[src/rtl/regfile_writeback_queue.sv]
// Merges LSU (port A) and ALU (port B) results into an in-order FIFO that drains one register-file write per cycle.
// Optional WB_PENDING_CHECK_EN adds in-flight destination lookup ports and an occupancy assertion.
module regfile_writeback_queue #(
  parameter int DATA_WIDTH = 32,
  parameter int REG_DEPTH  = 32,
  parameter int Q_DEPTH    = 4
) (
  input  logic                         clk,
  input  logic                         reset,
  input  logic                         a_valid,
  output logic                         a_ready,
  input  logic [$clog2(REG_DEPTH)-1:0] a_rd,
  input  logic [DATA_WIDTH-1:0]        a_data,
  input  logic                         b_valid,
  output logic                         b_ready,
  input  logic [$clog2(REG_DEPTH)-1:0] b_rd,
  input  logic [DATA_WIDTH-1:0]        b_data,
  output logic                         rf_we,
  output logic [$clog2(REG_DEPTH)-1:0] rf_waddr,
  output logic [DATA_WIDTH-1:0]        rf_wdata,
`ifdef WB_PENDING_CHECK_EN
  input  logic [$clog2(REG_DEPTH)-1:0] chk_rs1,
  input  logic [$clog2(REG_DEPTH)-1:0] chk_rs2,
  output logic                         rs1_pending,
  output logic                         rs2_pending,
`endif
  output logic [$clog2(Q_DEPTH):0]     q_count
);
  localparam int AW = $clog2(REG_DEPTH);
  localparam int PW = $clog2(Q_DEPTH);
  localparam int CW = PW + 1;

  typedef struct packed {
    logic [AW-1:0]         rd;
    logic [DATA_WIDTH-1:0] data;
  } wb_ent_t;

  wb_ent_t         mem [Q_DEPTH];
  logic [PW-1:0]   head, tail, tail_b;
  logic [CW-1:0]   count, free;
  logic            push_a, push_b, pop;

  // Credit only registered occupancy so ready never waits on the pop path.
  assign free    = CW'(Q_DEPTH) - count;
  assign a_ready = free >= CW'(1);
  assign b_ready = a_valid ? (free >= CW'(2)) : (free >= CW'(1));

  // x0 writes complete the handshake but are never queued.
  assign push_a  = a_valid & a_ready & (|a_rd);
  assign push_b  = b_valid & b_ready & (|b_rd);
  assign pop     = count != '0;
  assign tail_b  = tail + PW'(push_a);
  assign q_count = count;

  always_ff @(posedge clk) begin
    if (push_a) mem[tail]   <= '{rd: a_rd, data: a_data};
    if (push_b) mem[tail_b] <= '{rd: b_rd, data: b_data};
  end

  always_ff @(posedge clk) begin
    if (reset) begin
      head     <= '0;
      tail     <= '0;
      count    <= '0;
      rf_we    <= 1'b0;
      rf_waddr <= '0;
      rf_wdata <= '0;
    end else begin
      head  <= head + PW'(pop);
      tail  <= tail + PW'(push_a) + PW'(push_b);
      count <= count + CW'(push_a) + CW'(push_b) - CW'(pop);
      rf_we <= pop;
      if (pop) begin
        rf_waddr <= mem[head].rd;
        rf_wdata <= mem[head].data;
      end
    end
  end

`ifdef WB_PENDING_CHECK_EN
  logic [Q_DEPTH-1:0] hit1, hit2;

  for (genvar i = 0; i < Q_DEPTH; i++) begin : g_pend
    logic [PW-1:0] ofs;
    logic          ent_vld;
    // Entry is live when its distance from head is below occupancy.
    assign ofs     = PW'(i) - head;
    assign ent_vld = {1'b0, ofs} < count;
    assign hit1[i] = ent_vld && (mem[i].rd == chk_rs1);
    assign hit2[i] = ent_vld && (mem[i].rd == chk_rs2);
  end

  assign rs1_pending = (|chk_rs1) && ((|hit1) || (rf_we && (rf_waddr == chk_rs1)));
  assign rs2_pending = (|chk_rs2) && ((|hit2) || (rf_we && (rf_waddr == chk_rs2)));

  always_ff @(posedge clk) begin
    if (!reset) assert (count <= CW'(Q_DEPTH));
  end
`endif

endmodule

[config.mk]
export PLATFORM = asap7
export DESIGN_NAME = regfile_writeback_queue
export DESIGN_NICKNAME = d
export VERILOG_FILES = /design/src/rtl/regfile_writeback_queue.sv
export SDC_FILE = /design/constraint.sdc
export NUM_CORES = 1
export LEC_CHECK = 0
export BUFFER_PORTS_ARGS = -buffer_cell BUFx4_ASAP7_75t_R
export CAP_MARGIN = 10
export CORE_ASPECT_RATIO = 0.6
export CORE_MARGIN = 1
export CORE_UTILIZATION = 55
export CORNER = TC
export CTS_CLUSTER_DIAMETER = 8
export DETAILED_ROUTE_END_ITERATION = 8
export PLACE_DENSITY = 0.87
export SETUP_SLACK_MARGIN = 15.0
export SYNTH_ARGS = -nofsm -noshare
export SYNTH_HDL_FRONTEND = slang
export SYNTH_SLANG_ARGS = --single-unit
[constraint.sdc]
# times in ps, capacitances in fF
create_clock -name clk -period 420 [get_ports clk]
set_input_delay 84 -clock clk [delete_from_list [all_inputs] [get_ports clk]]
set_output_delay 84 -clock clk [all_outputs]
set_load 10 [all_outputs]
-- Yosys cells after proc, flatten, opt, wreduce, memory -nomap -nowiden
Memories as Yosys holds them, arrays and structs flattened. A register that Yosys moved wholly into a read port is not among the register bits.
Index checks and enable logic that the tools add are counted.
- register bits: 8
- latch bits: 0
- memory bits (writable): 148
- ROM bits: 0
- input bits: 78
- logic and storage cells: 26
- memories kept: 1
- memories (name ; words ; bits a word ; read ports ; clocked after memory_dff ; wr ports ; RTL line ; text):
    mem ; 4 ; 37 ; 1 ; 1 ; 2 ; 38 ; wb_ent_t mem [Q_DEPTH];
- add/subtract/negate cells: 7
- multiply operators: 0
- div/mod/pow operators: 0
- order comparisons: 2
- equality and inequality tests: 0
- shifts and indexed selects: 0
- multiplexer cells: 5
- bitwise gates (word level): 4
- reduce and logical (&&, ||, !) cells: 3
- operator list (kind ; number):
    5-bit OR reduction ; 2
    2-bit by 1-bit adder with 2-bit output ; 3
    3-bit by 1-bit adder with 3-bit output ; 2
    1-bit 2-to-1 mux ; 5
    1-bit bitwise AND ; 4
    3-bit by 1-bit >= comparator with 1-bit output, second input constant ; 1
    3-bit by 2-bit >= comparator with 1-bit output, second input constant ; 1
    3-bit nonzero test ; 1
    3-bit by 1-bit subtractor with 3-bit output ; 1
    3-bit subtractor, first input constant ; 1

-- Longest topological paths before layout
Gate-level depths: netlist (run 1).
- depth in word-level cells: 7
- mapped depth: 12
- depth with buffers taken out: 10

-- Worst setup path before layout (run 1)
No wires, ideal clock.
- kind: reg2reg
- start: reg count[2], in the netlist q_count[2]
- end: mem mem[3][20] in the netlist's numbering
- setup time: 6.8 ps
- data arrival time: 459.2 ps
- required time: 413.2 ps
- slack: -46.0 ps
- stages on the path, launching flop included: 12
- buffers on the path: 4
- cell sequence: DFFHQNx1 -> INVx3 -> NAND2x1 -> NAND3x2 -> BUFx3 -> BUFx3 -> FAx1 -> NAND2x1 -> BUFx2 -> BUFx2 -> OR4x1 -> OA211x2
- RTL lines (item ; RTL line ; text):
    from (decl) ; 40 ; logic [CW-1:0] count, free;
    from (signal assigned) ; 71 ; count <= count + CW'(push_a) + CW'(push_b) - CW'(pop);
    to (decl) ; 38 ;

==> qor.csv, run 1 <==
metric,value,unit
CP Launch Point,q_count[2],
port bufs,120,
area grow syn2layout,10.7,%
Die H,15.6,um
deepest clock path buffer count,2,
Num CTS Buffers,17,
Die ar.,386,sq um
worst r2r path cells,7,
placed cells,1410,
Buf/Inv on CP,3,
"non-filler cells, final",1442,
final period utilization,0.951,
CTS root buffer,BUFx8,
reg2reg end,mem[2][28],
synth warn,1,
# DRC,0,
Overall Global Routing Usage,0.124,
post-synth cell types,32,
Initial Util,0.556,
first-pass GRT wire length,6110,um
Crit-path slowest cell,DFFHQNx1,
GRT overflow,0,
number of global-route vias before repair,11200,
Reg area,56.3,sq um
pin count of the biggest net entering global routing,114,
critical path cell sequence,INVx3 > OR4x1 > NAND3x2 > BUFx4f > AOI21x1 > BUFx6f > OA21x2,
RSZ-0062 raised after global routing,false,
dpl ws,-5.25,ps
post-DR wirelength/cell,2.77,um
CP max FO,65,
"Avg Cell Area, Syn",0.133,sq um
Worst EP arrival,472,ps
hold depth,2,
sequential cell area fraction in the yosys report,0.331,
FF-to-FF setup slack,21,ps
Slew HR,0.419,
Post-Synthesis Net Count,1362,
design area,188,sq um
DP HPWL,2570,um
Final Max Tran Viols,0,
share of layout cells above drive strength 1,0.469,
CTS tree,built,
post-place instance area,180,sq um
crit path time final,399,ps
Final ANT Viol Nets,0,
Rows,50,
IO Pins,121,
Post-CTS Setup Bufs,0,
Pwr Total,4.00,mW
crit end category,register,
final WL,4000,um
slowest cell delay on critical path,70,ps
htree depth,4,
Leak,160,nW
Slew @ Worst Pin,186,ps
final worst slack,20.6,ps
Filler Cell Count,1392,
power per cell area,21200,nW/um^2
Die X,24.7,um
1st-iter DRT viols,270,
outcome,completed,
Top delay family on crit path,buffers and inverters,
Crit path depth,7,
Clock Sinks,193,
worst hold path class,in -> reg,
Worst-Skew Late Latency,85,ps
asr flop ratio synth,0,
setup tns final,0,ps
HP Start,reset,
post-layout util,0.616,
reg-to-reg critical path startpoint,q_count[2],
hold path endpoint,rf_we,
routability cong.,0.572,
Yosys reg bits,193,
via count,12800,
Peak supply drop,0.00618,V
Crit path required time,492,ps
critical path launch point type,register,
"Reg clk slew, reported paths",16,ps
cells after synthesis,1281,
worst setup path category,reg -> reg,
Fin Hold WS,23.6,ps
"Top FF cell, synth",DFFHQNx1,
diode count,0,
Final #Nets,1410,
endpoints failing setup,0,
CORE AREA,306,sq um
area occupied by multi-input gates,99.6,sq um
vias per cell,8.86,
Post-Syn Area,170,sq um
Final Hold Viols,0,
Final Skew,10.2,ps
FMAX,2500,MHz
DRT Pass-1 Iters,4,
Max Cap Violations,0,
sequential cells by signal, summed over array words and instances (netlist names):
name	flops
rf_we	1
rf_waddr	5
mem	148
tail	2
rf_wdata	32
q_count	3
head	2
report_power, final:
part           switching (mW)  total [mW]  internal [mW]
clock                   0.226       0.612          0.386
combinational            1.13        2.14           1.01
sequential              0.191        1.25           1.05
total                    1.54        4.00           2.45
per-layer routing:
layer / up-vias / global-route usage / wire length, um
M1: 4667 / - / -
M2: 6952 / 0.300 / 1440
M3: 1036 / 0.233 / 1820
M4: 122 / 0.0466 / 622
M5: 4 / 0.0288 / 118
M6: 2 / 0 / 0
M7: - / 0 / 0
synth_stat cells, drive strengths merged, types with 2 or more instances:
master	instances	area [sq um]
AND2	46	4.08
AND3	2	0.175
AO21	76	6.65
AO211	74	17.3
AOI21	75	8.75
AOI211	37	6.47
BUF	138	10.5
DFFHQN	193	56.3
FA	3	0.612
INV	87	3.88
NAND2	119	10.4
NOR2	7	0.612
OA21	76	7.76
OA211	147	17.1
OR2	74	6.47
OR3	39	3.41
OR4	76	7.76
XNOR2	5	0.816
logic make-up after synthesis:
group                      count (synthesis)  share of synthesized area
AOI/OAI and AO/OA                        489                      0.380
xor gates and xnor gates                   5                    0.00480
adders and majority gates                  3                    0.00360
buffers and inverters                    225                     0.0847
DFF                                      193                      0.331
and+or+nand+nor                          366                      0.197
layout make-up:
class | count | share of cell area
Sequential cell | 193 | 0.299
Inverter | 87 | 0.0210
Tap cell | 100 | 0.0155
Clock buffer | 29 | 0.0407
Clock inverter | 3 | 0.00147
Timing Repair Buffer | 167 | 0.0942
Multi-Input combinational cell | 863 | 0.528
worst register-to-register path, delay by kind of cell (launching register included):
family                 cells  stage delay, ps
and+or+nand+nor            2              92
buffers and inverters      3             122
DFF                        1              70
AOI/OAI and AO/OA          2             108
worst max path at each step:
stage	to	slack [ps]
finish	mem[2][28]	21
global route	mem[2][27]	21
CTS	mem[2][3]	21
detailed placement	mem[2][28]	-5
global placement	mem[2][2]	-3
floorplan	q_count[2]	6
cell usage in the layout (no fill, tap or decap), types with 3 or more instances in the layout:
cell type / synthesis / routed
AO211x2: 74 / 74
BUFx2: 115 / 4
FAx1: 3 / 3
NAND2x1: 119 / 118
OR4x1: 76 / 76
XNOR2x2: 4 / 4
INVx1: 85 / 82
OA21x2: 76 / 76
AOI21x1: 75 / 75
BUFx6f: 2 / 22
NOR2x1: 7 / 7
BUFx4f: 1 / 4
AO21x1: 76 / 76
AND2x2: 45 / 45
BUFx16f: 0 / 16
OR2x2: 74 / 74
BUFx3: 20 / 23
DFFHQNx1: 193 / 191
BUFx4: 0 / 120
OA211x2: 147 / 147
OR3x1: 39 / 39
AOI211x1: 37 / 37
BUFx24: 0 / 3
timing repair:
item | 4_1_cts | 5_1_grt
gates resized for setup | 0 | 3
setup endpoints to repair | 0 | 38
hold buffers | 0 | 0
Power figures use the tool's default switching activity.
==> run 2, diff against run 1 <==
- ABC_AREA: unset -> 1
==> run 2 against run 1 <==
Against the previous run: clock power fell by 3%; global-route usage shrank 0.13 points; sequential power barely moved; die area rose by 11%; worst hold slack better by 10 ps; clock skew shrank 3.2 ps; area after synthesis rose by 12%; combinational power is 24% higher; setup slack better by 8.3 ps; critical path depth increased by 1; sequential share of layout area down 2.8 points; largest power group unchanged.
==> qor.csv, run 2 <==
metric,value,unit,change
Overall Global Routing Usage,0.123,,-0.00125
post-synth cell types,26,,-19%
Worst EP arrival,457,ps,-15 ps
area occupied by multi-input gates,114,sq um,+15%
CTS root buffer,BUFx8,,
P_sw,2.10,mW,+36%
cts hold-fix bufs,0,,unchanged
outcome,completed,,
Final Hold Viols,0,,unchanged
final WL,4260,um,+6.6%
Slew @ Worst Pin,188,ps,+1.61 ps
IO Pins,121,,unchanged
Fin Hold WS,33.9,ps,+10.4 ps
"top cells by area, synth","DFFHQNx1 (30%), OAI21x1 (14%), NAND3x1 (13%)",,
synth warn,1,,unchanged
diode count,0,,unchanged
top-count cell post-synth,OAI21x1,,
Filler Cell Count,1632,,+17%
Pwr Total,4.51,mW,+13%
CTS resizes,0,,unchanged
"Top FF cell, synth",DFFHQNx1,,
number of global-route vias before repair,13000,,+15%
top post-synthesis cells by count,"OAI21x1 (224), NAND2x1 (222), INVx1 (200)",,
Die ar.,428,sq um,+11%
vias per cell,7.99,,-9.8%
Worst-Skew Late Latency,82,ps,-4 ps
Final #Nets,1703,,+21%
Post-Syn Area,191,sq um,+12%
most flop-heavy register,mem,,
worst setup path category,reg -> reg,,
Leak,166,nW,+3.8%
"commonest non-fill, non-tap cell in the layout",OAI21x1,,
Combinational Power Share,0.591,,+0.056
biggest regs,"mem (148), rf_wdata (32), rf_waddr (5)",,
final period utilization,0.931,,-0.0197
critical path launch point type,register,,
first-pass GRT wire length,6690,um,+9.6%
Post-CTS Setup Bufs,0,,unchanged
Yosys reg bits,193,,unchanged
Max Cap Violations,0,,unchanged
Synth top area share,0.295,,-0.0356
Num CTS Buffers,17,,unchanged
Clock Sinks,193,,unchanged
RSZ-0062 raised after global routing,false,,
CORE AREA,343,sq um,+12%
setup tns final,0,ps,unchanged
via count,13900,,+8.9%
FMAX,2560,MHz,+2.1%
pin count of the biggest net entering global routing,77,,-32%
Post-Synthesis Net Count,1668,,+22%
share of layout cells above drive strength 1,0.178,,-0.291
Slew HR,0.414,,-0.00504
GRT overflow,0,,unchanged
max reg flops,148,,unchanged
routability cong.,0.574,,+0.24%
Rows,53,,+6.0%
port bufs,120,,unchanged
Die H,16.4,um,+5.1%
power per cell area,21700,nW/um^2,+2.2%
Die X,26.0,um,+5.4%
Peak supply drop,0.0101,V,+64%
post-DR wirelength/cell,2.45,um,-12%
Final Skew,7.00,ps,-3.18 ps
Final Max Tran Viols,0,,unchanged
endpoints failing setup,0,,unchanged
worst hold path class,in -> reg,,
CP max FO,42,,-35%
cells after synthesis,1587,,+24%
post-layout util,0.606,,-0.00950
final worst slack,28.9,ps,+8.29 ps
most frequent cells in the layout,"OAI21x1 (224), NAND2x1 (222), INVx1 (196), DFFHQNx1 (190), AO21x1 (188)",,
crit end category,register,,
area grow syn2layout,9.00,%,
Internal Power,2.40,mW,-2.0%
# DRC,0,,unchanged
Net Sw Frac,0.467,,+0.0800
htree depth,4,,unchanged
Final ANT Viol Nets,0,,unchanged
Reg area,56.3,sq um,about the same
DP HPWL,2730,um,+6.2%
Crit path required time,486,ps,-6 ps
asr flop ratio synth,0,,unchanged
1st-iter DRT viols,242,,-10%
crit path time final,391,ps,-8.29 ps
"Avg Cell Area, Syn",0.120,sq um,-9.5%
Clock power frac,0.132,,-0.021
dpl ws,16.3,ps,+21.6 ps
CTS tree,built,,
share of power burned in registers,0.277,,-0.035
deepest clock path buffer count,2,,unchanged
DRT Pass-1 Iters,6,,+2
Initial Util,0.556,,about the same
"Reg clk slew, reported paths",16,ps,about the same
sequential cell area fraction in the yosys report,0.295,,-0.0356
Synth area leader,DFFHQNx1,,
[run 2: worst paths after layout]
kind                                 start  cells past startpoint  slack, ps         end
worst max register to register  q_count[1]                      8         29   mem[2][6]
worst min-delay path            a_data[26]                      3         34  mem[1][26]
worst max-delay path            q_count[1]                      8         29   mem[2][6]
worst min register to register  mem[3][17]                      2         62  mem[3][17]
[run 2: critical path, stage by stage (launching register included)]
cell	delay, ps
DFFHQNx1	85
AND2x2	35
AOI21x1	15
NAND3x1	40
XOR2x2	42
BUFx6f	30
NAND3x1	44
NAND2x1	15
NAND2x1	13
[run 2: logic make-up after synthesis]
group / count (synthesis) / synth area share
AO/OA/AOI/OAI: 569 / 0.316
XOR/XNOR: 5 / 0.00420
buffers and inverters: 344 / 0.105
adder cells (fa/ha/maj): 3 / 0.00321
flip-flops: 193 / 0.295
AND/OR/NAND/NOR: 473 / 0.276
[run 2: final cells by class]
| cell class | count | share of cell area |
|---|---|---|
| sequential | 193 | 0.271 |
| clock buffer | 22 | 0.0318 |
| inverter | 203 | 0.0435 |
| clock inverter | 10 | 0.00694 |
| tap | 106 | 0.0149 |
| multi-input combinational | 1050 | 0.550 |
| timing repair buffer | 157 | 0.0818 |
[run 2: power by group through the flow]
stage | clock network [mW] | logic [mW] | registers (mW)
2_1_floorplan | 0 | 2.36 | 1.23
3_5_place_dp | 0 | 2.64 | 1.26
6_report | 0.596 | 2.66 | 1.25
5_1_grt | 0.614 | 2.77 | 1.26
4_1_cts | 0.596 | 2.65 | 1.25
3_3_place_gp | 0 | 2.61 | 1.26
[run 2: routing by layer]
metal | wire (um) | part of all wire | GRT usage | up-vias
M7 | 0 | 0 | 0 | -
M3 | 2020 | 0.47 | 0.245 | 1140
M2 | 1520 | 0.36 | 0.301 | 7443
M5 | 104 | 0.024 | 0.0210 | 0
M6 | 0 | 0 | 0 | 0
M4 | 612 | 0.14 | 0.0318 | 115
M1 | - | - | - | 5218
[run 2: through the flow]
| step | instances | area (sq um) |
|---|---|---|
| 6_report | 1741 | 208 |
| 3_3_place_gp | 1709 | 200 |
| 3_5_place_dp | 1709 | 200 |
| 4_1_cts | 1741 | 208 |
| 5_1_grt | 1741 | 208 |
| 2_1_floorplan | 1587 | 191 |
==> run 3, diff against run 2 <==
- BUFFER_PORTS_ARGS: -buffer_cell BUFx4_ASAP7_75t_R -> -buffer_cell BUFx2_ASAP7_75t_R
- CELL_PAD_IN_SITES_DETAIL_PLACEMENT: unset -> 1
- CELL_PAD_IN_SITES_GLOBAL_PLACEMENT: unset -> 1
- CORE_UTILIZATION: 55 -> 43
- PLACE_DENSITY: 0.87 -> 0.86
==> run 3 against run 2 <==
Against the previous run: worst hold slack lost 3.2 ps; critical path type unchanged; via count rose by 0.78%; clock power increased by 2%; sequential power barely moved.
==> qor.csv, run 3 (synthesis results as in run 2) <==
metric,value,unit,change
Final ANT Viol Nets,0,,unchanged
most frequent cells in the layout,"OAI21x1 (224), NAND2x1 (222), INVx1 (196), DFFHQNx1 (190), AO21x1 (188)",,
Reg area,56.3,sq um,unchanged
Die H,18.3,um,+12%
DP HPWL,3060,um,+12%
final WL,4830,um,+13%
hold path endpoint,mem[1][0],,
vias per cell,7.83,,-2.1%
Peak supply drop,0.00872,V,-14%
Post-CTS Setup Bufs,0,,unchanged
Leak,161,nW,-3.1%
reg2reg end,mem[0][22],,
DRT Pass-1 Iters,4,,-2
IO Pins,121,,unchanged
max reg flops,148,,unchanged
design area,206,sq um,-0.81%
Final Max Tran Viols,0,,unchanged
power per cell area,21900,nW/um^2,+1.3%
FMAX,2470,MHz,-3.4%
post-DR wirelength/cell,2.69,um,+10%
CTS tree,built,,
routability cong.,0.553,,-3.7%
share of layout cells above drive strength 1,0.181,,+0.00301
Worst-Skew Late Latency,82,ps,about the same
Overall Global Routing Usage,0.110,,-0.0134
worst setup path category,reg -> reg,,
"Reg clk slew, reported paths",15,ps,about the same
htree depth,4,,unchanged
Rows,60,,+13%
crit end category,register,,
post-place instance area,198,sq um,-0.71%
Crit path required time,484,ps,-2 ps
Slew @ Worst Pin,202,ps,+14.8 ps
pin count of the biggest net entering global routing,78,,+1.3%
"commonest non-fill, non-tap cell in the layout",OAI21x1,,
# DRC,0,,unchanged
deepest clock path buffer count,2,,unchanged
M3 WL post-DR,2360,um,+17%
cts hold-fix bufs,0,,unchanged
WL M2,1920,um,+26%
Slew HR,0.367,,-0.0464
first-pass GRT wire length,7470,um,+12%
Pwr Total,4.53,mW,+0.47%
final period utilization,0.964,,+0.0328
Clock Sinks,193,,unchanged
worst hold path class,in -> reg,,
critical path launch point type,register,,
FF-to-FF setup slack,15,ps,-14 ps
CORE AREA,440,sq um,+28%
Die ar.,535,sq um,+25%
M4 WL,425,um,-31%
Num CTS Buffers,17,,unchanged
port bufs,120,,unchanged
Final #Nets,1709,,+0.35%
RSZ-0062 raised after global routing,false,,
1st-iter DRT viols,192,,-21%
via count,14000,,+0.78%
CP max FO,57,,+36%
Worst EP arrival,469,ps,+12 ps
outcome,completed,,
worst r2r path cells,9,,+1
setup tns final,0,ps,unchanged
area grow syn2layout,8.12,%,
Filler Cell Count,2894,,+77%
endpoints failing setup,0,,unchanged
diode count,0,,unchanged
number of global-route vias before repair,13600,,+4.7%
post-layout util,0.469,,-0.137
Final Hold Viols,0,,unchanged
biggest regs,"mem (148), rf_wdata (32), rf_waddr (5)",,
CTS resizes,0,,unchanged
Fin Hold WS,30.7,ps,-3.20 ps
HP Start,b_data[0],,
CTS root buffer,BUFx8,,
crit path time final,405,ps,+13.8 ps
reg-to-reg critical path startpoint,q_count[1],,
GRT overflow,0,,unchanged
area occupied by multi-input gates,114,sq um,unchanged
most flop-heavy register,mem,,
hold depth,3,,unchanged
Die X,29.2,um,+12%
Final Skew,6.85,ps,-0.155 ps
Initial Util,0.434,,-0.122
Max Cap Violations,0,,unchanged
[run 3: cell count changes in the layout (fill, tap and decap cells not counted), sizes merged]
cell,before,now
BUF,179,192
INV,211,206
CKINVDC,2,0
[run 3: where the power goes]
| group | switching [mW] | leakage, nW | internal, mW |
|---|---|---|---|
| sequential | 0.166 | 44.5 | 1.07 |
| clock | 0.233 | 11.9 | 0.376 |
| combinational | 1.73 | 104 | 0.952 |
| total | 2.12 | 161 | 2.40 |
[run 3: metal layers]
layer / global-route usage / vias up / share of wire
M6: 0 / 0 / 0
M5: 0.0221 / 2 / 0.027
M2: 0.265 / 7938 / 0.40
M3: 0.222 / 744 / 0.49
M4: 0.0237 / 109 / 0.088
M1: - / 5231 / -
M7: 0 / - / 0
[run 3: stage by stage]
stage / std cells / worst slack [ps]
final: 1792 / 15.1
after global routing: 1792 / 26.0
after CTS: 1792 / 38.0
after detailed placement: 1760 / 22.7
after global placement: 1760 / 35.7
after floorplan: 1587 / 15.5
[run 3: worst max path at each step]
stage / cells after the start / slack (ps) / from / endpoint
3_5_place_dp: 11 / 23 / a_rd[4] / mem[1][19]
3_3_place_gp: 11 / 36 / a_rd[4] / mem[1][34]
6_report: 9 / 15 / q_count[1] / mem[0][22]
4_1_cts: 4 / 38 / q_count[1] / b_ready
2_1_floorplan: 10 / 15 / q_count[1] / mem[1][0]
5_1_grt: 10 / 26 / q_count[1] / mem[2][16]
[run 3: layout make-up]
cell class	instances	area share
clock buffer	29	0.0365
clock inverter	3	0.00134
inverter	203	0.0438
multi-input combinational	1050	0.555
sequential	193	0.273
tap	151	0.0213
timing repair buffer	163	0.0691
[run 3: worst max-delay path: stages (launching register included)]
cell and delay (ps):
DFFHQNx1 84, AND2x2 35, AOI21x1 15, NAND3x1 28, BUFx3 30, XOR2x2 34, BUFx10 40, NAND3x1 45
NAND2x1 16, NAND2x1 13
